This run uses the IHP SG13G2 PDK with a modified .lib file. The gates' delay, capacitance and power values were changed, so the results differ from those of the original IHP SG13G2. The other PDK files (.lef, .gds, wire RC) are unchanged.

`config.mk`:
```
export PLATFORM = ihp-sg13g2
export DESIGN_NAME = axis_video_pattern_gen_flat
export DESIGN_NICKNAME = d
export VERILOG_FILES = /design/src/rtl/axis_vid_pkg.sv /design/src/rtl/axis_video_pattern_gen_if.sv /design/src/rtl/axis_vid_pattern_lut.sv /design/src/rtl/axis_video_pattern_gen.sv /design/src/flat_wrapper.sv
export SDC_FILE = /design/constraint.sdc
export NUM_CORES = 1
export LEC_CHECK = 0
export BUFFER_PORTS_ARGS = -buffer_cell sg13g2_buf_4
export CAP_MARGIN = 20
export CORE_UTILIZATION = 59
export CTS_CLUSTER_SIZE = 5
export DETAILED_ROUTE_END_ITERATION = 10
export LIB_FILES = /design/modified/sg13g2_stdcell_typ_1p20V_25C.lib
export PLACE_DENSITY = 0.8
export SYNTH_ARGS = -nofsm -noshare
export SYNTH_HDL_FRONTEND = slang
export SYNTH_SLANG_ARGS = --single-unit
```
`constraint.sdc`:
```
create_clock -name clk -period 3.15 [get_ports clk]
set_clock_uncertainty 0.2 [all_clocks]
set_input_delay 0.1575 -clock clk [delete_from_list [all_inputs] [get_ports clk]]
set_output_delay 0.1575 -clock clk [all_outputs]
set_load 0.01 [all_outputs]
```
`src/rtl/axis_vid_pkg.sv`:
```
// Shared types and constants for the AXI4-Stream video pattern generator.
package axis_vid_pkg;

  typedef enum logic [2:0] {
    ST_IDLE,
    ST_BURST,
    ST_GAP,
    ST_LINE_GAP,
    ST_FRAME_GAP,
    ST_DONE
  } state_t;

  localparam logic [1:0] MODE_COUNTER = 2'd0;
  localparam logic [1:0] MODE_BARS    = 2'd1;
  localparam logic [1:0] MODE_RAMP    = 2'd2;
  localparam logic [1:0] MODE_FILL    = 2'd3;

  // Index 0 is the leftmost bar (white), index 7 the rightmost (black).
  localparam logic [7:0][23:0] BAR_COLORS = {
    24'h000000, 24'h0000FF, 24'hFF0000, 24'hFF00FF,
    24'h00FF00, 24'h00FFFF, 24'hFFFF00, 24'hFFFFFF
  };

endpackage

```
`src/rtl/axis_video_pattern_gen_if.sv`:
```
// AXI4-Stream video bus: 24-bit {R,G,B} pixel, tuser = start of frame, tlast = end of line.
interface axis_video_pattern_gen_if;
  logic [23:0] tdata;
  logic        tvalid;
  logic        tready;
  logic        tuser;
  logic        tlast;

  modport master (output tdata, tvalid, tuser, tlast, input tready);
  modport slave  (input tdata, tvalid, tuser, tlast, output tready);
endinterface

```
`src/rtl/axis_vid_pattern_lut.sv`:
```
// Pixel formatter: turns (mode, x, pixel counter, fill colour) into a registered tdata word.
module axis_vid_pattern_lut
  import axis_vid_pkg::*;
#(
  parameter int H_ACTIVE = 640,
  parameter int COMP_W   = 6,
  parameter int XW       = 10,
  parameter int PW       = 18
) (
  input  logic          clk,
  input  logic          rstn,
  input  logic          load,
  input  logic [1:0]    mode,
  input  logic [XW-1:0] x,
  input  logic [PW-1:0] p,
  input  logic [23:0]   fill_color,
  output logic [23:0]   tdata
);

  logic [23:0] pix;
  logic [7:0]  r, g, b, ramp;
  logic [2:0]  bar;

  always_comb begin
    // Counter components are left-justified so narrow COMP_W still spans the full range.
    r    = 8'(p[3*COMP_W-1:2*COMP_W]) << (8 - COMP_W);
    g    = 8'(p[2*COMP_W-1:COMP_W])   << (8 - COMP_W);
    b    = 8'(p[COMP_W-1:0])          << (8 - COMP_W);
    bar  = 3'((32'(x) * 32'd8) / 32'(H_ACTIVE));
    ramp = 8'(x);
    case (mode)
      MODE_COUNTER: pix = {r, g, b};
      MODE_BARS:    pix = BAR_COLORS[bar];
      MODE_RAMP:    pix = {ramp, ramp, ramp};
      default:      pix = fill_color;
    endcase
  end

  always_ff @(posedge clk or negedge rstn) begin
    if (!rstn)     tdata <= '0;
    else if (load) tdata <= pix;
  end

endmodule

```
`src/rtl/axis_video_pattern_gen.sv`:
```
// Paced AXI4-Stream test-pattern source with burst/gap, line and frame blanking; honours tready.
module axis_video_pattern_gen
  import axis_vid_pkg::*;
#(
  parameter int H_ACTIVE  = 640,
  parameter int V_ACTIVE  = 480,
  parameter int COMP_W    = 6,
  parameter int BURST_LEN = 4,
  parameter int GAP_LEN   = 3,
  parameter int LINE_GAP  = 1750,
  parameter int FRAME_GAP = 500000
) (
  input  logic                 clk,
  input  logic                 rstn,
  input  logic                 enable,
  input  logic [1:0]           mode,
  input  logic [23:0]          fill_color,
  input  logic [15:0]          num_frames,
  axis_video_pattern_gen_if.master m_axis_video,
  output logic                 busy,
  output logic                 frame_done,
  output logic [15:0]          frame_count
);

  localparam int XW   = (H_ACTIVE > 1) ? $clog2(H_ACTIVE) : 1;
  localparam int YW   = (V_ACTIVE > 1) ? $clog2(V_ACTIVE) : 1;
  localparam int PW   = 3 * COMP_W;
  localparam int BW   = $clog2(BURST_LEN + 1);
  localparam int GM0  = (GAP_LEN > LINE_GAP) ? GAP_LEN : LINE_GAP;
  localparam int GMAX = (GM0 > FRAME_GAP) ? GM0 : FRAME_GAP;
  localparam int GW   = (GMAX > 0) ? $clog2(GMAX + 1) : 1;

  state_t        state, after_frame;
  logic [1:0]    mode_q, mode_use;
  logic [15:0]   nframes_q, fc_seen;
  logic [BW-1:0] bcnt;
  logic [GW-1:0] gcnt;
  // nx/ny/p describe the next beat to be loaded, not the one on the bus.
  logic [XW-1:0] nx;
  logic [YW-1:0] ny;
  logic [PW-1:0] p;
  logic          tvalid_q, tuser_q, tlast_q;
  logic          xfer, eol, eof, burst_end, gap_done, go_on;
  logic          frame_end, start_frame, load;

  assign m_axis_video.tvalid = tvalid_q;
  assign m_axis_video.tuser  = tuser_q;
  assign m_axis_video.tlast  = tlast_q;

  always_comb begin
    xfer      = tvalid_q && m_axis_video.tready;
    eol       = tlast_q;
    // After the last beat of a frame is loaded, the row counter has wrapped to 0.
    eof       = tlast_q && (ny == '0);
    burst_end = (bcnt == BW'(BURST_LEN - 1));
    gap_done  = (gcnt == '0);
    fc_seen   = (state == ST_BURST) ? frame_count + 16'd1 : frame_count;
    go_on     = enable && !((nframes_q != 16'd0) && (fc_seen == nframes_q));
    frame_end = ((state == ST_BURST) && xfer && eof && (FRAME_GAP == 0)) ||
                ((state == ST_FRAME_GAP) && gap_done);
    start_frame = ((state == ST_IDLE) && enable) || (frame_end && go_on);
    load = start_frame ||
           (((state == ST_GAP) || (state == ST_LINE_GAP)) && gap_done) ||
           ((state == ST_BURST) && xfer && !eof &&
            (eol ? (LINE_GAP == 0) : !(burst_end && (GAP_LEN > 0))));
    mode_use = start_frame ? mode : mode_q;
    if (start_frame)
      after_frame = ST_BURST;
    else if ((nframes_q != 16'd0) && (fc_seen == nframes_q))
      after_frame = ST_DONE;
    else
      after_frame = ST_IDLE;
  end

  always_ff @(posedge clk or negedge rstn) begin
    if (!rstn) begin
      state       <= ST_IDLE;
      busy        <= 1'b0;
      frame_done  <= 1'b0;
      frame_count <= '0;
      mode_q      <= MODE_COUNTER;
      nframes_q   <= '0;
      bcnt        <= '0;
      gcnt        <= '0;
    end else begin
      frame_done <= 1'b0;
      if (start_frame) mode_q <= mode;
      case (state)
        ST_IDLE: if (enable) begin
          state       <= ST_BURST;
          busy        <= 1'b1;
          nframes_q   <= num_frames;
          frame_count <= '0;
          bcnt        <= '0;
        end
        ST_BURST: if (xfer) begin
          if (eof) begin
            frame_done  <= 1'b1;
            frame_count <= frame_count + 16'd1;
            bcnt        <= '0;
            if (FRAME_GAP > 0) begin
              state <= ST_FRAME_GAP;
              gcnt  <= GW'(FRAME_GAP - 1);
            end else begin
              state <= after_frame;
              busy  <= (after_frame == ST_BURST);
            end
          end else if (eol) begin
            bcnt <= '0;
            if (LINE_GAP > 0) begin
              state <= ST_LINE_GAP;
              gcnt  <= GW'(LINE_GAP - 1);
            end
          end else if (burst_end) begin
            bcnt <= '0;
            if (GAP_LEN > 0) begin
              state <= ST_GAP;
              gcnt  <= GW'(GAP_LEN - 1);
            end
          end else begin
            bcnt <= bcnt + BW'(1);
          end
        end
        ST_GAP, ST_LINE_GAP: begin
          if (gap_done) state <= ST_BURST;
          else          gcnt  <= gcnt - GW'(1);
        end
        ST_FRAME_GAP: begin
          if (gap_done) begin
            state <= after_frame;
            busy  <= (after_frame == ST_BURST);
          end else begin
            gcnt <= gcnt - GW'(1);
          end
        end
        ST_DONE: if (!enable) state <= ST_IDLE;
        default: state <= ST_IDLE;
      endcase
    end
  end

  always_ff @(posedge clk or negedge rstn) begin
    if (!rstn) begin
      tvalid_q <= 1'b0;
      tuser_q  <= 1'b0;
      tlast_q  <= 1'b0;
      nx       <= '0;
      ny       <= '0;
      p        <= '0;
    end else if (load) begin
      tvalid_q <= 1'b1;
      tuser_q  <= (nx == '0) && (ny == '0);
      tlast_q  <= (nx == XW'(H_ACTIVE - 1));
      p        <= p + PW'(1);
      if (nx == XW'(H_ACTIVE - 1)) begin
        nx <= '0;
        ny <= (ny == YW'(V_ACTIVE - 1)) ? '0 : ny + YW'(1);
      end else begin
        nx <= nx + XW'(1);
      end
    end else if (xfer) begin
      tvalid_q <= 1'b0;
      tuser_q  <= 1'b0;
      tlast_q  <= 1'b0;
    end
  end

  axis_vid_pattern_lut #(
    .H_ACTIVE (H_ACTIVE),
    .COMP_W   (COMP_W),
    .XW       (XW),
    .PW       (PW)
  ) u_lut (
    .clk        (clk),
    .rstn       (rstn),
    .load       (load),
    .mode       (mode_use),
    .x          (nx),
    .p          (p),
    .fill_color (fill_color),
    .tdata      (m_axis_video.tdata)
  );

endmodule
```
`src/flat_wrapper.sv`:
```
// flat-port wrapper written by rule: the top's interface ports become plain ports
module axis_video_pattern_gen_flat import axis_vid_pkg::*;
#(
  parameter int H_ACTIVE  = 640,
  parameter int V_ACTIVE  = 480,
  parameter int COMP_W    = 6,
  parameter int BURST_LEN = 4,
  parameter int GAP_LEN   = 3,
  parameter int LINE_GAP  = 1750,
  parameter int FRAME_GAP = 500000
)
  (clk, rstn, enable, mode, fill_color, num_frames, busy, frame_done, frame_count, m_axis_video_tdata, m_axis_video_tvalid, m_axis_video_tuser, m_axis_video_tlast, m_axis_video_tready);
  axis_video_pattern_gen_if m_axis_video_i ();
  input  logic clk;
  input  logic rstn;
  input  logic enable;
  input  logic [1:0] mode;
  input  logic [23:0] fill_color;
  input  logic [15:0] num_frames;
  output logic busy;
  output logic frame_done;
  output logic [15:0] frame_count;
  output wire logic [$bits(m_axis_video_i.tdata)-1:0] m_axis_video_tdata;
  output wire logic [$bits(m_axis_video_i.tvalid)-1:0] m_axis_video_tvalid;
  output wire logic [$bits(m_axis_video_i.tuser)-1:0] m_axis_video_tuser;
  output wire logic [$bits(m_axis_video_i.tlast)-1:0] m_axis_video_tlast;
  input wire logic [$bits(m_axis_video_i.tready)-1:0] m_axis_video_tready;
  assign m_axis_video_tdata = m_axis_video_i.tdata;
  assign m_axis_video_tvalid = m_axis_video_i.tvalid;
  assign m_axis_video_tuser = m_axis_video_i.tuser;
  assign m_axis_video_tlast = m_axis_video_i.tlast;
  assign m_axis_video_i.tready = m_axis_video_tready;
  axis_video_pattern_gen #(.H_ACTIVE(H_ACTIVE), .V_ACTIVE(V_ACTIVE), .COMP_W(COMP_W), .BURST_LEN(BURST_LEN), .GAP_LEN(GAP_LEN), .LINE_GAP(LINE_GAP), .FRAME_GAP(FRAME_GAP)) u_core (.clk(clk), .rstn(rstn), .enable(enable), .mode(mode), .fill_color(fill_color), .num_frames(num_frames), .m_axis_video(m_axis_video_i), .busy(busy), .frame_done(frame_done), .frame_count(frame_count));
endmodule
```
`ihp-sg13g2_excerpts/config.mk`:
```
# From ihp-sg13g2/config.mk (excerpt)
# The design's config.mk overrides what is set with ?=.
export DONT_USE_CELLS += \
sg13g2_lgcp_1 \
sg13g2_sighold \
sg13g2_slgcp_1 \
sg13g2_dfrbp_2
export IO_PLACER_V ?= Metal2
export IO_PLACER_H ?= Metal3
export MIN_ROUTING_LAYER    ?= Metal2
export MAX_ROUTING_LAYER    ?= Metal5
```
`ihp-sg13g2_excerpts/tech.lef`:
```
# From ihp-sg13g2/lef/sg13g2_tech.lef (excerpt)
LAYER Metal1
  TYPE ROUTING ;
  DIRECTION HORIZONTAL ;
  PITCH 0.42 ;
  WIDTH 0.16 ;
END Metal1
LAYER Metal2
  TYPE ROUTING ;
  DIRECTION VERTICAL ;
  PITCH 0.48 ;
  WIDTH 0.20 ;
END Metal2
LAYER Metal3
  TYPE ROUTING ;
  DIRECTION HORIZONTAL ;
  PITCH 0.42 ;
  WIDTH 0.20 ;
END Metal3
LAYER Metal4
  TYPE ROUTING ;
  DIRECTION VERTICAL ;
  PITCH 0.48 ;
  WIDTH 0.20 ;
END Metal4
LAYER Metal5
  TYPE ROUTING ;
  DIRECTION HORIZONTAL ;
  PITCH 0.42 ;
  WIDTH 0.20 ;
END Metal5
# From ihp-sg13g2/lef/sg13g2_stdcell.lef (excerpt)
SITE CoreSite
  CLASS CORE ;
  SIZE 0.48 BY 3.78 ;
END CoreSite
```
`ihp-sg13g2_excerpts/setRC.tcl`:
```
# From ihp-sg13g2/setRC.tcl (excerpt)
# Resistance in kohm and capacitance in pF, per um of wire. Final timing uses extracted values instead.
set_layer_rc -layer Metal2 -resistance 2.53519E-03 -capacitance 1.69121E-04
set_layer_rc -layer Metal3 -resistance 1.54329E-03 -capacitance 1.82832E-04
set_layer_rc -layer Metal4 -resistance 6.31424E-04 -capacitance 1.66454E-04
set_layer_rc -layer Metal5 -resistance 6.84051E-04 -capacitance 8.57431E-05
set_wire_rc -signal -resistance 2.07259E-03 -capacitance 1.73072E-04
set_wire_rc -clock -resistance 2.48603E-03 -capacitance 1.44812E-04
```
`ihp-sg13g2_excerpts/modified/cells.lib`:
```
/* modified .lib: these are not the original PDK's values */
/* Excerpt of the modified library that the flow read. It holds, for a selection of cell families,
   the type with the most instances after synthesis (run 1). It also covers part of the worst setup
   path after synthesis (run 1). Some of that path's arcs have their delay table, with only the
   index points near the path's slews and loads. Of an arc's conditions, only those that set its
   delay on the path are kept. Further tables are examples, with their first few index points only.
   Everything else is left out. */
/* /design/modified/sg13g2_stdcell_typ_1p20V_25C.lib (modified) */
library (sg13g2_stdcell_typ_1p20V_25C) {
  delay_model : table_lookup;
  capacitive_load_unit (1,pf);
  leakage_power_unit : "1pW";
  time_unit : "1ns";
  voltage_unit : "1V";
  nom_voltage : 1.2;
  power_lut_template (POWER_7x7ds1) {
    variable_1 : input_transition_time;
    variable_2 : total_output_net_capacitance;
  }
  lu_table_template (TIMING_DELAY_7x7ds1) {
    variable_1 : input_net_transition;
    variable_2 : total_output_net_capacitance;
  }
  power_lut_template (passive_POWER_7x1ds1) {
    variable_1 : input_transition_time;
  }
  cell (sg13g2_a21oi_1) {
    area : 9.072;
    cell_leakage_power : 192.321;
    pin (Y) {
      direction : "output";
      function : "!((A1*A2)+B1)";
    }
    pin (A1) {
      direction : "input";
      capacitance : 0.00220016;
    }
    pin (A2) {
      direction : "input";
      capacitance : 0.00222613;
    }
    pin (B1) {
      direction : "input";
      capacitance : 0.00210115;
    }
  }
  cell (sg13g2_a221oi_1) {
    area : 14.5152;
    pin (Y) {
      direction : "output";
      function : "!((A1*A2)+(B1*B2)+C1)";
      timing () {
        related_pin : "B1";
        timing_sense : negative_unate;
        timing_type : combinational;
        when : "(A1 * !A2 * B2 * !C1)";
        cell_rise (TIMING_DELAY_7x7ds1) {
          index_1 ("0.0186, 0.0966");
          index_2 ("0.001, 0.0234, 0.039");
          values ( \
            "0.131701, 0.4088, 0.598626", \
            "0.168505, 0.449811, 0.640461" \
          );
        }
      }
    }
    pin (A1) {
      direction : "input";
      capacitance : 0.00216558;
    }
    pin (A2) {
      direction : "input";
      capacitance : 0.0021918;
    }
    pin (B1) {
      direction : "input";
      capacitance : 0.00213491;
    }
    pin (B2) {
      direction : "input";
      capacitance : 0.00220503;
    }
    pin (C1) {
      direction : "input";
      capacitance : 0.00208481;
    }
  }
  cell (sg13g2_and2_1) {
    area : 9.072;
    cell_leakage_power : 242.194;
    pin (X) {
      direction : "output";
      function : "(A*B)";
    }
    pin (A) {
      direction : "input";
      capacitance : 0.0019832;
    }
    pin (B) {
      direction : "input";
      capacitance : 0.00197817;
    }
  }
  cell (sg13g2_and4_1) {
    area : 14.5152;
    pin (X) {
      direction : "output";
      function : "(A*B*C*D)";
      timing () {
        related_pin : "D";
        timing_sense : positive_unate;
        timing_type : combinational;
        cell_rise (TIMING_DELAY_7x7ds1) {
          index_1 ("0.0186, 0.0966");
          index_2 ("0.001, 0.0234");
          values ( \
            "0.146652, 0.233641", \
            "0.176, 0.26339" \
          );
        }
      }
    }
    pin (A) {
      direction : "input";
      capacitance : 0.00184842;
    }
    pin (B) {
      direction : "input";
      capacitance : 0.00194672;
    }
    pin (C) {
      direction : "input";
      capacitance : 0.00194313;
    }
    pin (D) {
      direction : "input";
      capacitance : 0.00194934;
    }
  }
  cell (sg13g2_buf_1) {
    area : 7.2576;
    cell_leakage_power : 133.484;
    pin (X) {
      direction : "output";
      function : "A";
    }
    pin (A) {
      direction : "input";
      capacitance : 0.00194652;
    }
  }
  cell (sg13g2_buf_16) {
    area : 45.36;
    pin (X) {
      direction : "output";
      function : "A";
      timing () {
        related_pin : "A";
        timing_sense : positive_unate;
        timing_type : combinational;
        cell_rise (TIMING_DELAY_7x7ds1) {
          index_1 ("0.0186, 0.0966");
          index_2 ("0.001, 0.3744");
          values ( \
            "0.0520517, 0.120846", \
            "0.0870573, 0.156962" \
          );
        }
      }
    }
    pin (A) {
      direction : "input";
      capacitance : 0.0146629;
    }
  }
  cell (sg13g2_dfrbpq_1) {
    area : 48.9888;
    cell_leakage_power : 847.457;
    pin (Q) {
      direction : "output";
      function : "IQ";
      timing () {
        related_pin : "CLK";
        timing_sense : non_unate;
        timing_type : rising_edge;
        cell_rise (TIMING_DELAY_7x7ds1) {
          index_1 ("0.0186, 0.0966, 0.174");
          index_2 ("0.001, 0.0234, 0.039");
          values ( \
            "0.153186, 0.217125, 0.259575", \
            "0.190005, 0.254508, 0.297071", \
            "0.215161, 0.279545, 0.322098" \
          );
        }
      }
    }
    pin (CLK) {
      direction : "input";
      capacitance : 0.00238192;
      internal_power () {
        rise_power (passive_POWER_7x1ds1) {
          index_1 ("0.0186, 0.0966");
          values ( \
            "0.00983165, 0.00948784" \
          );
        }
      }
    }
    pin (D) {
      direction : "input";
      capacitance : 0.00122087;
    }
    pin (RESET_B) {
      direction : "input";
      capacitance : 0.00437453;
    }
    ff (IQ,IQN) {
      clear : "RESET_B'";
      clocked_on : "CLK";
      next_state : "D";
    }
  }
  cell (sg13g2_inv_1) {
    area : 5.4432;
    cell_leakage_power : 74.3438;
    pin (Y) {
      direction : "output";
      function : "!(A)";
      timing () {
        related_pin : "A";
        timing_sense : negative_unate;
        timing_type : combinational;
        cell_rise (TIMING_DELAY_7x7ds1) {
          index_1 ("0.0186, 0.0966");
          index_2 ("0.001, 0.0234, 0.039");
          values ( \
            "0.0156292, 0.0645216, 0.0973841", \
            "0.0302734, 0.096808, 0.13098" \
          );
        }
      }
    }
    pin (A) {
      direction : "input";
      capacitance : 0.00194987;
    }
  }
  cell (sg13g2_mux2_1) {
    area : 18.144;
    cell_leakage_power : 357.192;
    pin (X) {
      direction : "output";
      function : "(!S*A0)+(S*A1)";
      timing () {
        related_pin : "S";
        timing_sense : negative_unate;
        timing_type : combinational;
        when : "(A0 * !A1)";
        cell_fall (TIMING_DELAY_7x7ds1) {
          index_1 ("0.0186, 0.0966");
          index_2 ("0.001, 0.0234, 0.039");
          values ( \
            "0.128905, 0.190356, 0.223954", \
            "0.159953, 0.221337, 0.255049" \
          );
        }
      }
      internal_power () {
        related_pin : "S";
        rise_power (POWER_7x7ds1) {
          index_1 ("0.0186, 0.0966, 0.174");
          index_2 ("0.001, 0.0234, 0.039");
          values ( \
            "0.00771525, 0.00803876, 0.00806214", \
            "0.00763762, 0.00794472, 0.00799436", \
            "0.0076111, 0.00785802, 0.00791038" \
          );
        }
      }
    }
    pin (A0) {
      direction : "input";
      capacitance : 0.002002;
    }
    pin (A1) {
      direction : "input";
      capacitance : 0.00207692;
    }
    pin (S) {
      direction : "input";
      capacitance : 0.00363622;
    }
  }
  cell (sg13g2_nand2_1) {
    area : 7.2576;
    cell_leakage_power : 139.742;
    pin (Y) {
      direction : "output";
      function : "!(A*B)";
    }
    pin (A) {
      direction : "input";
      capacitance : 0.00225103;
    }
    pin (B) {
      direction : "input";
      capacitance : 0.00232293;
    }
  }
  cell (sg13g2_nand4_1) {
    area : 10.8864;
    pin (Y) {
      direction : "output";
      function : "!(A*B*C*D)";
      timing () {
        related_pin : "D";
        timing_sense : negative_unate;
        timing_type : combinational;
        cell_fall (TIMING_DELAY_7x7ds1) {
          index_1 ("0.0186, 0.0966");
          index_2 ("0.001, 0.0234, 0.039");
          values ( \
            "0.0937406, 0.294806, 0.433286", \
            "0.122937, 0.327683, 0.466571" \
          );
        }
      }
    }
    pin (A) {
      direction : "input";
      capacitance : 0.0022394;
    }
    pin (B) {
      direction : "input";
      capacitance : 0.00234807;
    }
    pin (C) {
      direction : "input";
      capacitance : 0.00236267;
    }
    pin (D) {
      direction : "input";
      capacitance : 0.00233949;
    }
  }
  cell (sg13g2_nor2_1) {
    area : 7.2576;
    cell_leakage_power : 73.8019;
    pin (Y) {
      direction : "output";
      function : "!(A+B)";
      timing () {
        related_pin : "A";
        timing_sense : negative_unate;
        timing_type : combinational;
        cell_rise (TIMING_DELAY_7x7ds1) {
          index_1 ("0.0186, 0.0966, 0.174");
          index_2 ("0.001, 0.0234");
          values ( \
            "0.0406895, 0.167729", \
            "0.0636423, 0.197919", \
            "0.076114, 0.22426" \
          );
        }
      }
    }
    pin (A) {
      direction : "input";
      capacitance : 0.00215888;
    }
    pin (B) {
      direction : "input";
      capacitance : 0.00207253;
    }
  }
  cell (sg13g2_o21ai_1) {
    area : 9.072;
    cell_leakage_power : 183.628;
    pin (Y) {
      direction : "output";
      function : "!((A1+A2)*B1)";
      timing () {
        related_pin : "A1";
        timing_sense : negative_unate;
        timing_type : combinational;
        cell_rise (TIMING_DELAY_7x7ds1) {
          index_1 ("0.0186, 0.0966");
          index_2 ("0.001, 0.0234");
          values ( \
            "0.0728572, 0.243753", \
            "0.10393, 0.279075" \
          );
        }
      }
      internal_power () {
        related_pin : "B1";
        rise_power (POWER_7x7ds1) {
          index_1 ("0.0186, 0.0966");
          index_2 ("0.001, 0.0234, 0.039");
          values ( \
            "0.00198506, 0.00258703, 0.00257809", \
            "0.00180529, 0.00231037, 0.00235605" \
          );
        }
      }
    }
    pin (A1) {
      direction : "input";
      capacitance : 0.00310183;
    }
    pin (A2) {
      direction : "input";
      capacitance : 0.00307335;
    }
    pin (B1) {
      direction : "input";
      capacitance : 0.00295286;
    }
  }
  cell (sg13g2_or2_1) {
    area : 9.072;
    cell_leakage_power : 117.193;
    pin (X) {
      direction : "output";
      function : "(A+B)";
      timing () {
        related_pin : "A";
        timing_sense : positive_unate;
        timing_type : combinational;
        cell_rise (TIMING_DELAY_7x7ds1) {
          index_1 ("0.0186, 0.0966, 0.174");
          index_2 ("0.001, 0.0234, 0.039");
          values ( \
            "0.0462207, 0.10032, 0.135935", \
            "0.0766949, 0.131223, 0.166881", \
            "0.0963475, 0.151588, 0.187213" \
          );
        }
      }
    }
    pin (A) {
      direction : "input";
      capacitance : 0.00227125;
    }
    pin (B) {
      direction : "input";
      capacitance : 0.00211335;
    }
  }
  cell (sg13g2_xnor2_1) {
    area : 14.5152;
    cell_leakage_power : 237.616;
    pin (Y) {
      direction : "output";
      function : "!(A^B)";
      timing () {
        related_pin : "B";
        timing_sense : non_unate;
        timing_type : combinational;
        cell_rise (TIMING_DELAY_7x7ds1) {
          index_1 ("0.0966, 0.174, 0.3294");
          index_2 ("0.001, 0.0234, 0.039");
          values ( \
            "0.101088, 0.289739, 0.410758", \
            "0.124871, 0.335666, 0.457984", \
            "0.157059, 0.416067, 0.549676" \
          );
        }
      }
    }
    pin (A) {
      direction : "input";
      capacitance : 0.00371038;
    }
    pin (B) {
      direction : "input";
      capacitance : 0.00335828;
    }
  }
}
```
The following results are with the modified .lib, not the original.
== Yosys cells after proc, flatten, opt, wreduce, memory -nomap -nowiden ==
Memories as Yosys holds them, arrays and structs flattened.
Index checks and enable logic that the tools add are counted.
Widths: inputs -> output; s select.
Word-level totals
  flip-flop bits (word level): 125
  bits in read-only memories: 192
  input port bits: 46
  logic and storage cells: 126
  memories kept: 1
Memory list
  (no name shown): words 8, bits a word 24, read ports 1, clocked after Yosys merged registers in 0, write ports 0, line axis_vid_pattern_lut.sv:33  | MODE_BARS: pix = BAR_COLORS[bar];
Operators by class
  $add $sub $neg: 6
  div/mod/pow operators: 1
  magnitude comparators: 1
  equality and inequality tests: 20
  multiplexer cells: 44
  reduce and logical (&&, ||, !) cells: 38
Operators by type and width (number)
  $mux 19: 5
  $pmux 24 s3: 1
  $mux 16: 4
  $mux 3: 15
  $pmux 19 s2: 1
  $div 13x10->32 const B: 1
  $pmux 16 s2: 1
  $mux 24: 1
  $logic_not 19->1: 1
  $sub 19x1->19 const B: 1
  $add 18x1->18 const B: 1
  $add 16x1->16 const B: 1
  $eq 16x16->1: 1
  $reduce_bool 16->1: 1
  $pmux 3 s5: 1
  $logic_and 1x1->1: 12
  $add 10x1->10 const B: 1
  $eq 10x10->1 const B: 1
  $logic_not 10->1: 1
  $mux 1: 10
  $mux 10: 1
  $add 9x1->9 const B: 1
  $eq 3x2->1 const B: 3
  $eq 9x9->1 const B: 1
  other kinds (25): 43

== Longest topological paths before layout ==
Gate-level depths: netlist (run 1).
  word-level depth: 12
  depth in mapped cells: 16

== Modules after synthesis ==
From an unflattened synthesis (run 1), not the netlist that was laid out.
Second synthesis, totals
  cells, all modules: 830
  area, all modules: 13273.7 um^2
Modules (own cells, without submodules)
  axis_video_pattern_gen: times used 1, cells an instance 632, area an instance 10436.1 um^2, sequential area each 4947.9 um^2
  axis_vid_pattern_lut: times used 1, cells an instance 198, area an instance 2837.6 um^2, sequential area each 1175.7 um^2

== Worst setup path after synthesis (run 1) ==
OpenSTA, ideal clock, no wires.
  kind: reg2reg
  start: register u_core.frame_count[9]
  end: register u_core.u_lut.tdata[12]
  library setup time: 0.132 ns
  arrival: 2.061 ns
  required time: 2.818 ns
  slack: 0.757 ns
  cell stages (with the launch flop): 15
  path buffers: 4
  cell sequence: dfrbpq_1 buf_2 and4_1 buf_2 and4_1 nand4_1 xnor2_1 and4_1 nand4_1 a221oi_1 buf_4 buf_16 mux2_1 a221oi_1 a21oi_2
On the way
  word-level cells in the longest chain between the ends: 11
Ends and longest elaborated chain
  start, declared: line axis_video_pattern_gen.sv:22  | output logic [15:0] frame_count
  start signal, assigned: line axis_video_pattern_gen.sv:99  | frame_count <= frame_count + 16'd1;
  $add 16x1->16: line axis_video_pattern_gen.sv:57  | fc_seen = (state == ST_BURST) ? frame_count + 16'd1 : frame_count;
  $mux 16 (*): line axis_video_pattern_gen.sv:57
  $eq 16x16->1 (*): line axis_video_pattern_gen.sv:58  | go_on = enable && !((nframes_q != 16'd0) && (fc_seen == nframes_q));
  $logic_and 1x1->1 (*): line axis_video_pattern_gen.sv:58
  $logic_not 1->1 (*): line axis_video_pattern_gen.sv:58
  $logic_and 1x1->1 (*): line axis_video_pattern_gen.sv:58
  $logic_and 1x1->1 (*): line axis_video_pattern_gen.sv:61  | start_frame = ((state == ST_IDLE) && enable) || (frame_end && go_on);
  $logic_or 1x1->1 (*): line axis_video_pattern_gen.sv:61
  $mux 2
  $eq 2x2->1 (tied with other cells): line axis_vid_pattern_lut.sv:31  | case (mode)
  $pmux 24 s3: line axis_vid_pattern_lut.sv:31
  end signal, assigned: line axis_vid_pattern_lut.sv:41  | else if (load) tdata <= pix;
  end, declared: line axis_vid_pattern_lut.sv:17  | output logic [23:0] tdata
Every way passes the cells marked *; elsewhere a longest branch is shown, timed or not.
A chain may end at the register's enable or synchronous reset.

== Final worst setup path (run 1) ==
  start: register u_core.frame_count[0]
  end: register u_core.u_lut.tdata[13]
Same word-level chain as after synthesis.

== Use of the excerpt's cells after synthesis (run 1) ==
Instances and area
  dfrbpq_1: number 125, total area 6123.6 um^2
  o21ai_1: number 87, total area 789.3 um^2
  nand2_1: number 59, total area 428.2 um^2
  inv_1: number 57, total area 310.3 um^2
  buf_1: number 48, total area 348.4 um^2
  mux2_1: number 43, total area 780.2 um^2
  a21oi_1: number 43, total area 390.1 um^2
  nor2_1: number 37, total area 268.5 um^2
  xnor2_1: number 36, total area 522.5 um^2
  nand4_1: number 25, total area 272.2 um^2
  a221oi_1: number 23, total area 333.8 um^2
  and2_1: number 23, total area 208.7 um^2
  and4_1: number 17, total area 246.8 um^2
  or2_1: number 6, total area 54.4 um^2
  buf_16: number 1, total area 45.4 um^2
  types not in the excerpt (21): number 202, total area 2372.6 um^2
  all cells: number 832, total area 13494.8 um^2

== Cell delays on the worst setup path before layout (run 1) ==
OpenSTA, ideal clock, no wires.
Start of the path
  kind: reg2reg
  launch clock arrival: 0.0000 ns
Arcs
  dfrbpq_1: arc CLK to Q, edge in and out rise to rise, input transition 0.0000 ns, fanout 2, load capacitance 0.0123 pF, arc delay 0.1766 ns, output arrival 0.1766 ns
  buf_2: arc A to X, edge in and out rise to rise, input transition 0.0593 ns, fanout 7, load capacitance 0.0189 pF, arc delay 0.0961 ns, output arrival 0.2726 ns
  and4_1: arc C to X, edge in and out rise to rise, input transition 0.0475 ns, fanout 1, load capacitance 0.0023 pF, arc delay 0.1585 ns, output arrival 0.4311 ns
  buf_2: arc A to X, edge in and out rise to rise, input transition 0.0385 ns, fanout 6, load capacitance 0.0137 pF, arc delay 0.0792 ns, output arrival 0.5103 ns
  and4_1: arc D to X, edge in and out rise to rise, input transition 0.0375 ns, fanout 3, load capacitance 0.0069 pF, arc delay 0.1766 ns, output arrival 0.6869 ns
  nand4_1: arc D to Y, edge in and out rise to fall, input transition 0.0568 ns, fanout 1, load capacitance 0.0033 pF, arc delay 0.1293 ns, output arrival 0.8162 ns
  xnor2_1: arc B to Y, edge in and out fall to rise, input transition 0.0985 ns, fanout 2, load capacitance 0.0040 pF, arc delay 0.1266 ns, output arrival 0.9428 ns
  and4_1: arc B to X, edge in and out rise to rise, input transition 0.1007 ns, fanout 3, load capacitance 0.0068 pF, arc delay 0.1891 ns, output arrival 1.1319 ns
  nand4_1: arc C to Y, edge in and out rise to fall, input transition 0.0569 ns, fanout 1, load capacitance 0.0021 pF, arc delay 0.1141 ns, output arrival 1.2460 ns
  a221oi_1: arc B1 to Y, edge in and out fall to rise, input transition 0.0895 ns, fanout 1, load capacitance 0.0033 pF, arc delay 0.1942 ns, output arrival 1.4402 ns
  buf_4: arc A to X, edge in and out rise to rise, input transition 0.1535 ns, fanout 10, load capacitance 0.0479 pF, arc delay 0.1619 ns, output arrival 1.6021 ns
  buf_16: arc A to X, edge in and out rise to rise, input transition 0.0631 ns, fanout 10, load capacitance 0.0350 pF, arc delay 0.0784 ns, output arrival 1.6805 ns
  mux2_1: arc S to X, edge in and out rise to fall, input transition 0.0230 ns, fanout 1, load capacitance 0.0021 pF, arc delay 0.1338 ns, output arrival 1.8142 ns
  a221oi_1: arc B1 to Y, edge in and out fall to rise, input transition 0.0316 ns, fanout 1, load capacitance 0.0042 pF, arc delay 0.1778 ns, output arrival 1.9920 ns
  a21oi_2: arc B1 to Y, edge in and out rise to fall, input transition 0.1691 ns, fanout 1, load capacitance 0.0012 pF, arc delay 0.0685 ns, output arrival 2.0605 ns
At the end point
  arrival: 2.0605 ns
  required time: 2.8180 ns
  slack: 0.7574 ns

The following results are with the modified .lib, not the original.
==> results of run 1 <==
## worst max-delay path, delay by kind of cell, from the launching register on
family | cells | cell delay (ns)
and+or+nand+nor | 6 | 1.05
AOI/OAI and AO/OA | 3 | 0.68
buffers and inverters | 4 | 0.60
muxes | 1 | 0.20
DFF | 1 | 0.19
## power by group
group,switching [mW],total [mW],internal [mW]
sequential,0.277,2.78,2.51
combinational,0.948,1.80,0.855
clock,0.575,2.15,1.58
total,1.80,6.74,4.94
## sequential cells by signal, indices dropped and copies added, names as in the netlist, 9 cells and up
register and cells:
u_core.nx 10, u_core.nframes_q 16, u_core.u_lut.tdata 24, u_core.ny 9
u_core.gcnt 19, u_core.p 18, u_core.frame_count 16
## layout make-up
class	instances	area (µm²)	share of cell area, %
flip-flops and latches	125	6120	36.6
repair buffers	209	2570	15.4
inverters	57	310	1.86
multi-input cells	568	6190	37.0
clock buffers	52	1530	9.16
## repair_timing
item,4_1_cts,5_1_grt
hold buffers,44,0
setup buffers,0,6
endpoints found under the hold margin,51,0
setup endpoints to repair,0,18
## cell families (layout without fill, tap and decap cells)
group           after synthesis  count (layout)
simple gates                282             282
compound gates              196             196
buf+inv                     139             318
flops                       125             125
xor+xnor                     47              47
mux                          43              43
## routing by layer
metal | vias up | GRT usage (%)
Metal1 | 3365 | -
Metal5 | - | 0
Metal4 | 12 | 0.981
Metal3 | 432 | 16.5
Metal2 | 3378 | 33.2
## cell usage in the layout, fill, tap and decap left out, drive strengths merged, types with 25 or more instances in the layout
master	netlist	final
a21oi	53	53
nand4	25	25
buf	82	217
mux2	43	43
inv	57	57
dlygate4sd3	0	44
o21ai	87	87
dfrbpq	125	125
nand2	64	64
xnor2	36	36
nor2	40	40
## how the worst min path moves through the flow
stage / to / slack [ns] / cells after the start
2_1_floorplan: u_core.m_axis_video.tvalid / 0.03 / 1
3_3_place_gp: u_core.bcnt[2] / 0.05 / 2
3_5_place_dp: u_core.bcnt[2] / 0.07 / 2
4_1_cts: u_core.bcnt[2] / 0.07 / 2
5_1_grt: u_core.bcnt[2] / 0.08 / 2
6_report: u_core.bcnt[2] / 0.07 / 2
==> flow_summary.ini, run 1 <==
[power_and_ir_drop]
power_density_nw_per_um2 = 403
p_leak_nw = 797
irDropWorstVdd_v = 0.0108
power_mw = 6.74

[yosys]
ys_types = 36
synth_compound_area_share_pct = 15.1
synth.most_common_cell = dfrbpq_1
synth_xor_area_share_pct = 5.06
synth_warnings = 1
synth.avg_cell_area_um2 = 16.2
post-synth-top-area-cell = dfrbpq_1
synth_comb_area_leader = simple AND/OR/NAND/NOR gates
yosys-top-cells-area = dfrbpq_1, o21ai_1, mux2_1, xnor2_1, nand2_1
netlist_instances = 832
synth_fp_nets = 878
synth_flop_cell = dfrbpq_1
synth-seq-area-share_pct = 45.4
synth.mux.area_fraction_pct = 5.78
synth_common_cells = dfrbpq_1, o21ai_1, nand2_1, inv_1, buf_1
synth_area_um2 = 13500
synthSimpleGateAreaFrac_pct = 19.9
netlist.area_leader.share_pct = 45.4
ys_seq_elements = 125

[clocking]
cts_resized = 0
root_buffer = buf_8
tritoncts = done
numCtsBuffers = 49
htree_levels = 5
path_clk_slew_ns = 0.02
cts.sinks = 125
insertion_delay_ns = 0.32
clk_path_buf_depth = 3

[floorplan]
floorplan.core_area_um2 = 22200
initial_core_util_pct = 60.7
ios = 91
die_x_um = 186
row_count = 39
die_y_um = 186
taps = 0
die_area_um2 = 34700

[timing]
worstMarginPinSlew_ns = 0.520
tns_ns = 0
hold_viol = 0
post-route-period-util_pct = 96.7
hold_ws_ns = 0.0675
fmax_ghz = 0.328
setup_viol = 0
final_max_slew_viol_count = 0
fanout_violations = 1
setup_ws_ns = 0.105
slew_headroom_pct = 79.2
min_period_ns = 3.05

[setup_path]
cp-endpoint = u_core.u_lut.tdata[13]
worstPathCellList = buf_1 -> nand3_1 -> nor4_2 -> buf_1 -> and4_1 -> or3_2 -> and4_1 -> nand4_1 -> a221oi_1 -> buf_2 -> buf_1 -> mux2_1 -> a221oi_1 -> a21oi_1
worst_ep_required_time_ns = 3.13
cp.arrival_ns = 3.03
worst-path-max-fanout = 8
slowest_delay_ns = 0.28
crit_top_cell = buf_1
end_kind = flip-flop
crit_type = flip-flop to flip-flop
worst_setup_path_start_kind = flip-flop
reg2reg_slack_ns = 0.10
r2r_end = u_core.u_lut.tdata[13]
cp-startpoint = u_core.frame_count[0]
reg2reg_depth = 14
crit_slowest_cell = a221oi_1
worstReg2RegStart = u_core.frame_count[0]

[final_layout]
drive_gt1_share_pct = 16.7
antenna_cells = 0
final_cells = 1011
final_cell_area_um2 = 16700
area_growth_pct = 23.9
final_nets = 1056
fin_util_pct = 75.3
nFillCells = 884

[outcome]
status = finished with violations
violations = fanout limit

[placed_design]
dp_hpwl_mm = 21.3
pre_cts_slack_ns = 0.231
place.gp.congestion = 0.525
dp_cells = 909
postPlaceCellArea_um2 = 14400
io_buffers = 90

[route]
vias = 7187
ant_nets = 0
wl_metal4_mm = 2.91
wl_per_cell_um = 30.6
drc = 0
drt-metal2-wl_mm = 16.0
drt_iter0_drc = 742
wirelength_mm = 31.0
top_layer = Metal5
viasPerCell = 7.11
wl_metal3_mm = 11.9
drt_first_pass_iters = 7

[hold_path]
hold_start = u_core.bcnt[2]
hp-class = flip-flop to flip-flop

[global_route]
grt_pass1_vias = 6976
grt_pass1_wl_mm = 48.6
antenna_found_initial = 0
overflow = 0
grtUsageTotal_pct = 12.2
grt_max_degree = 17

[run]
max_cap_viol_count = 0
Note: power is estimated with default switching activity, not from simulation.
==> run 2: changes to the inputs <==
Settings changed: CORE_UTILIZATION 59 to 54, PLACE_DENSITY 0.8 to 0.77.
Clock period 3.15 ns to 2.4 ns, I/O delays scaled along.
The following results are with the modified .lib, not the original.
==> run 2 against run 1 <==
Net effect:
- register-to-register slack got worse by 0.24 ns
- the run ends with fanout limit, setup timing unresolved
- clock power rose by 30%
- worst setup slack got worse by 0.24 ns
- wire length fell by 4.0%
- combinational power rose by 39%
- power rose by 32%
- largest power group unchanged
- largest cell class unchanged
- sequential share of layout area fell by 1.3 points
- sequential power rose by 30%
==> flow_summary.ini, run 2 (synthesized netlist as in run 1, its figures left out) <==
[outcome]
status = finished with violations
violations = fanout limit, setup timing

[timing]
setup_ws_ns = -0.131
min_period_ns = 2.53
hold_ws_ns = 0.0520
post-route-period-util_pct = 105
rsz0062_at_grt = yes
setup_viol = 18
slew_headroom_pct = 86.5
fmax_ghz = 0.395
hold_viol = 0
final_max_slew_viol_count = 0
worstMarginPinSlew_ns = 0.338
fanout_violations = 1

[setup_path]
worst_setup_path_start_kind = flip-flop
crit_type = flip-flop to flip-flop
crit_buf_inv = 3
end_kind = flip-flop
cp.arrival_ns = 2.51
worstPathCellList = and4_1 -> buf_2 -> and4_1 -> nand4_1 -> nand4_1 -> and4_1 -> nand4_1 -> a221oi_1 -> buf_2 -> buf_2 -> mux2_1 -> a221oi_1 -> a21oi_2
reg2reg_depth = 13
cp_top_family = simple AND/OR/NAND/NOR gates
cp_num_cells = 13
crit_slowest_cell = a221oi_1
worst_ep_required_time_ns = 2.38
worst-path-max-fanout = 5
slowest_delay_ns = 0.29

[final_layout]
final_cell_area_um2 = 17400
final_common_cell = dfrbpq_1
top_register = u_core.u_lut.tdata
area_growth_pct = 28.6
antenna_cells = 0
drive_gt1_share_pct = 19.5
reg_top3 = u_core.u_lut.tdata (24), u_core.gcnt (19), u_core.p (18)
largest_register_ffs = 24
final_cell_mix = dfrbpq_1, buf_1, buf_4
final_nets = 1119

[global_route]
grt_pass1_vias = 6864
antenna_found_initial = 0
grt_max_degree = 17
grt_pass1_wl_mm = 45.5
grtUsageTotal_pct = 10.6
overflow = 0

[clocking]
path_clk_slew_ns = 0.02
clk_path_buf_depth = 3
tritoncts = done
insertion_delay_ns = 0.32
htree_levels = 5
cts.sinks = 125
root_buffer = buf_8
numCtsBuffers = 49

[floorplan]
floorplan.core_area_um2 = 24400
row_count = 41
taps = 0
die_area_um2 = 37300
die_x_um = 193
ios = 91
die_y_um = 193
initial_core_util_pct = 55.3

[placed_design]
place.gp.congestion = 0.520
postPlaceCellArea_um2 = 14700
dp_hpwl_mm = 20.1
io_buffers = 90

[route]
viasPerCell = 6.55
drt_first_pass_iters = 5
ant_nets = 0
vias = 7035
drc = 0
wl_per_cell_um = 27.7
wirelength_mm = 29.7
drt_iter0_drc = 604

[run]
max_cap_viol_count = 0

[power_and_ir_drop]
power_density_nw_per_um2 = 514
p_leak_nw = 971
irDropWorstVdd_v = 0.00550

[hold_path]
hp-class = input pin to flip-flop
min_path_cells = 5
run 2: cell count changes in the layout (fill, tap and decap cells not counted), moves of 3 or more:
cell | previous run | this run
nand2_1 | 59 | 56
buf_2 | 5 | 31
nand2_2 | 5 | 8
buf_8 | 33 | 38
buf_1 | 73 | 105
run 2: tightest hold or removal path, cell delays in order:
cell,delay [ns]
buf_4,0.06
nor2b_1,0.07
mux2_1,0.11
nand2_1,0.09
a22oi_1,0.09
run 2: repair_timing:
| action | 4_1_cts | 5_1_grt |
|---|---|---|
| setup endpoints to repair | 24 | 61 |
| cloned | 0 | 0 |
| resized for setup | 7 | 30 |
| hold endpoints to repair | 61 | 0 |
| setup buffers | 12 | 17 |
| pin swaps | 15 | 23 |
| hold buffers | 44 | 0 |
run 2: power breakdown:
| part | switching [mW] | total (mW) | internal [mW] |
|---|---|---|---|
| Sequential | 0.324 | 3.62 | 3.29 |
| Clock | 0.730 | 2.80 | 2.07 |
| Combinational | 1.24 | 2.51 | 1.27 |
run 2: area by class of cell:
type / count / area, µm²
fillers: 1049 / 7050
clock buffers: 52 / 1530
multi-input cells: 568 / 6230
inverters: 57 / 310
flip-flops and latches: 125 / 6130
repair buffers: 272 / 3160
run 2: worst paths after layout:
| path | from | endpoint | slack (ns) |
|---|---|---|---|
| hold reg to reg | u_core.bcnt[2] | u_core.bcnt[2] | 0.06 |
| setup reg to reg | u_core.frame_count[9] | u_core.u_lut.tdata[6] | -0.13 |
| max in group asynchronous | rstn | u_core.nframes_q[5] | 1.21 |
| setup / recovery | u_core.frame_count[9] | u_core.u_lut.tdata[6] | -0.13 |
| hold / removal | mode[1] | u_core.u_lut.tdata[8] | 0.05 |
| min in group asynchronous | rstn | u_core.ny[5] | 0.15 |
run 2: metrics by stage:
stage | utilization [%] | power (mW) | std cells | worst slack (ns) | setup TNS, ns
final | 71.1 | 8.93 | 1074 | -0.131 | -1.52
after global routing | 71.1 | 9.33 | 1074 | -0.303 | -5.41
after CTS | 70.1 | 8.78 | 1058 | -0.119 | -1.27
after detailed placement | 60.4 | 5.86 | 950 | -0.0847 | -0.914
after global placement | 60.4 | 5.81 | 950 | 0.00459 | 0
after floorplan | - | 5.14 | 832 | 0.00744 | 0
run 2: layer usage:
layer | part of all wire, % | wire, µm | GRT usage (%) | vias up
Metal1 | - | - | - | 3479
Metal2 | 55 | 16200 | 28.3 | 3256
Metal3 | 40 | 11700 | 15.2 | 291
Metal4 | 5.8 | 1710 | 0.215 | 9
Metal5 | 0.15 | 44 | 0 | -
==> run 3: changes to the inputs <==
Settings changed: CTS_CLUSTER_DIAMETER set to 120, PLACE_DENSITY 0.77 to 0.9.
The following results are with the modified .lib, not the original.
==> run 3 against run 2 <==
Net effect:
- the flow still finishes with violations (fanout limit, setup timing)
- critical endpoint is now u_core.u_lut.tdata[12]
- sequential cell count did not move
- global-route usage rose by 1.4 points
- die area stayed put
==> flow_summary.ini, run 3 (synthesized netlist as in run 1, its figures left out) <==
[route]
drc = 0
wirelength_mm = 37.2
viasPerCell = 7.24
drt_iter0_drc = 946
drt_first_pass_iters = 5
vias = 7963
wl_per_cell_um = 33.9
ant_nets = 0

[timing]
tns_ns = -6.99
hold_viol = 0
hold_ws_ns = 0.0779
slew_headroom_pct = 79.4
worstMarginPinSlew_ns = 0.518
rsz0062_at_grt = yes
fanout_violations = 1
post-route-period-util_pct = 114
fmax_ghz = 0.365
min_period_ns = 2.74
final_max_slew_viol_count = 0
setup_viol = 55
setup_ws_ns = -0.339

[setup_path]
slowest_delay_ns = 0.33
worst_setup_path_start_kind = flip-flop
worstPathCellList = and2_2 -> nand3_1 -> xor2_1 -> a221oi_1 -> and4_1 -> nand4_1 -> a221oi_1 -> buf_2 -> buf_1 -> buf_8 -> mux2_1 -> a221oi_1 -> a21oi_2
worst-path-max-fanout = 5
worst_ep_required_time_ns = 2.37
crit_buf_inv = 3
crit_top_cell = a221oi_1
crit_type = flip-flop to flip-flop
cp.arrival_ns = 2.71
end_kind = flip-flop
cp_top_family = compound AO/OA/AOI/OAI gates
crit_slowest_cell = a221oi_1

[floorplan]
die_x_um = 193
die_y_um = 193
ios = 91
floorplan.core_area_um2 = 24400
taps = 0
row_count = 41
die_area_um2 = 37300
initial_core_util_pct = 55.3

[run]
max_cap_viol_count = 0

[clocking]
cts.sinks = 125
insertion_delay_ns = 0.32
clk_path_buf_depth = 3
path_clk_slew_ns = 0.02
tritoncts = done
numCtsBuffers = 49
root_buffer = buf_8
htree_levels = 5

[placed_design]
io_buffers = 90
postPlaceCellArea_um2 = 14800
dp_hpwl_mm = 20.6
place.gp.congestion = 0.505

[power_and_ir_drop]
p_leak_nw = 970
power_density_nw_per_um2 = 529
power_mw = 9.44
irDropWorstVdd_v = 0.00949

[global_route]
antenna_found_initial = 0
overflow = 0
grtUsageTotal_pct = 12.0
grt_max_degree = 17
grt_pass1_vias = 7155
grt_pass1_wl_mm = 50.8

[final_layout]
multi_input_comb_area_um2 = 6310
drive_gt1_share_pct = 22.0
area_growth_pct = 32.3
final_cell_mix = dfrbpq_1, buf_1, buf_4
nFillCells = 899
final_common_cell = dfrbpq_1
final_cell_area_um2 = 17900
top_register = u_core.u_lut.tdata
final_nets = 1145
largest_register_ffs = 24
antenna_cells = 0
fin_util_pct = 73.2
seqCellArea_um2 = 6130
reg_top3 = u_core.u_lut.tdata (24), u_core.gcnt (19), u_core.p (18)

[outcome]
violations = fanout limit, setup timing
status = finished with violations

[hold_path]
hp-class = input pin to flip-flop
[run 3: layout make-up]
type	instances	share of cell area, %
clock buffer	52	8.58
inverter	57	1.74
multi-input combinational	568	35.3
sequential	125	34.3
timing repair buffer	298	20.0
[run 3: through the flow]
step	instances	setup WS (ns)
global route	1100	-0.504
global placement	955	-0.0364
floorplan	832	0.00744
CTS	1068	-0.122
finish	1100	-0.339
detailed placement	955	-0.0753
[run 3: path summary, 6_finish.rpt]
path / slack [ns] / from / cells past startpoint / end
worst max-delay path: -0.34 / u_core.state[0] / 13 / u_core.u_lut.tdata[12]
worst min-delay path: 0.08 / mode[1] / 5 / u_core.u_lut.tdata[8]
worst max register to register: -0.34 / u_core.state[0] / 13 / u_core.u_lut.tdata[12]
worst min register to register: 0.09 / u_core.ny[1] / 1 / u_core.ny[1]
max in group asynchronous: 1.10 / rstn / 5 / u_core.u_lut.tdata[5]
min in group asynchronous: 0.29 / rstn / 3 / u_core.frame_count[6]
[run 3: metal layers]
| layer | GRT usage (%) | vias to the layer above | wire length [µm] |
|---|---|---|---|
| Metal1 | - | 3532 | - |
| Metal4 | 1.33 | 6 | 4630 |
| Metal5 | 0 | - | 19 |
| Metal3 | 15.4 | 611 | 13400 |
| Metal2 | 33.1 | 3814 | 19200 |
[run 3: where the power goes]
part / switching (mW) / internal, mW
logic: 1.47 / 1.45
clock network: 0.779 / 2.07
registers: 0.376 / 3.29
total: 2.62 / 6.81
[run 3: worst reg2reg max path: cells and delay by family, from the launching register on]
family | cells | stage delay (ns)
and+or+nand+nor | 4 | 0.62
xor gates and xnor gates | 1 | 0.15
buffers and inverters | 3 | 0.32
DFF | 1 | 0.20
muxes | 1 | 0.17
AOI/OAI and AO/OA | 4 | 0.93
[run 3: what timing repair did]
action                                  in CTS  in global routing
hold endpoints to repair                    76                  0
gates resized for setup                     12                 79
hold buffers                                44                  0
pin swaps                                   14                 63
setup buffers                               17                 37
endpoints found under the setup margin      29                 64
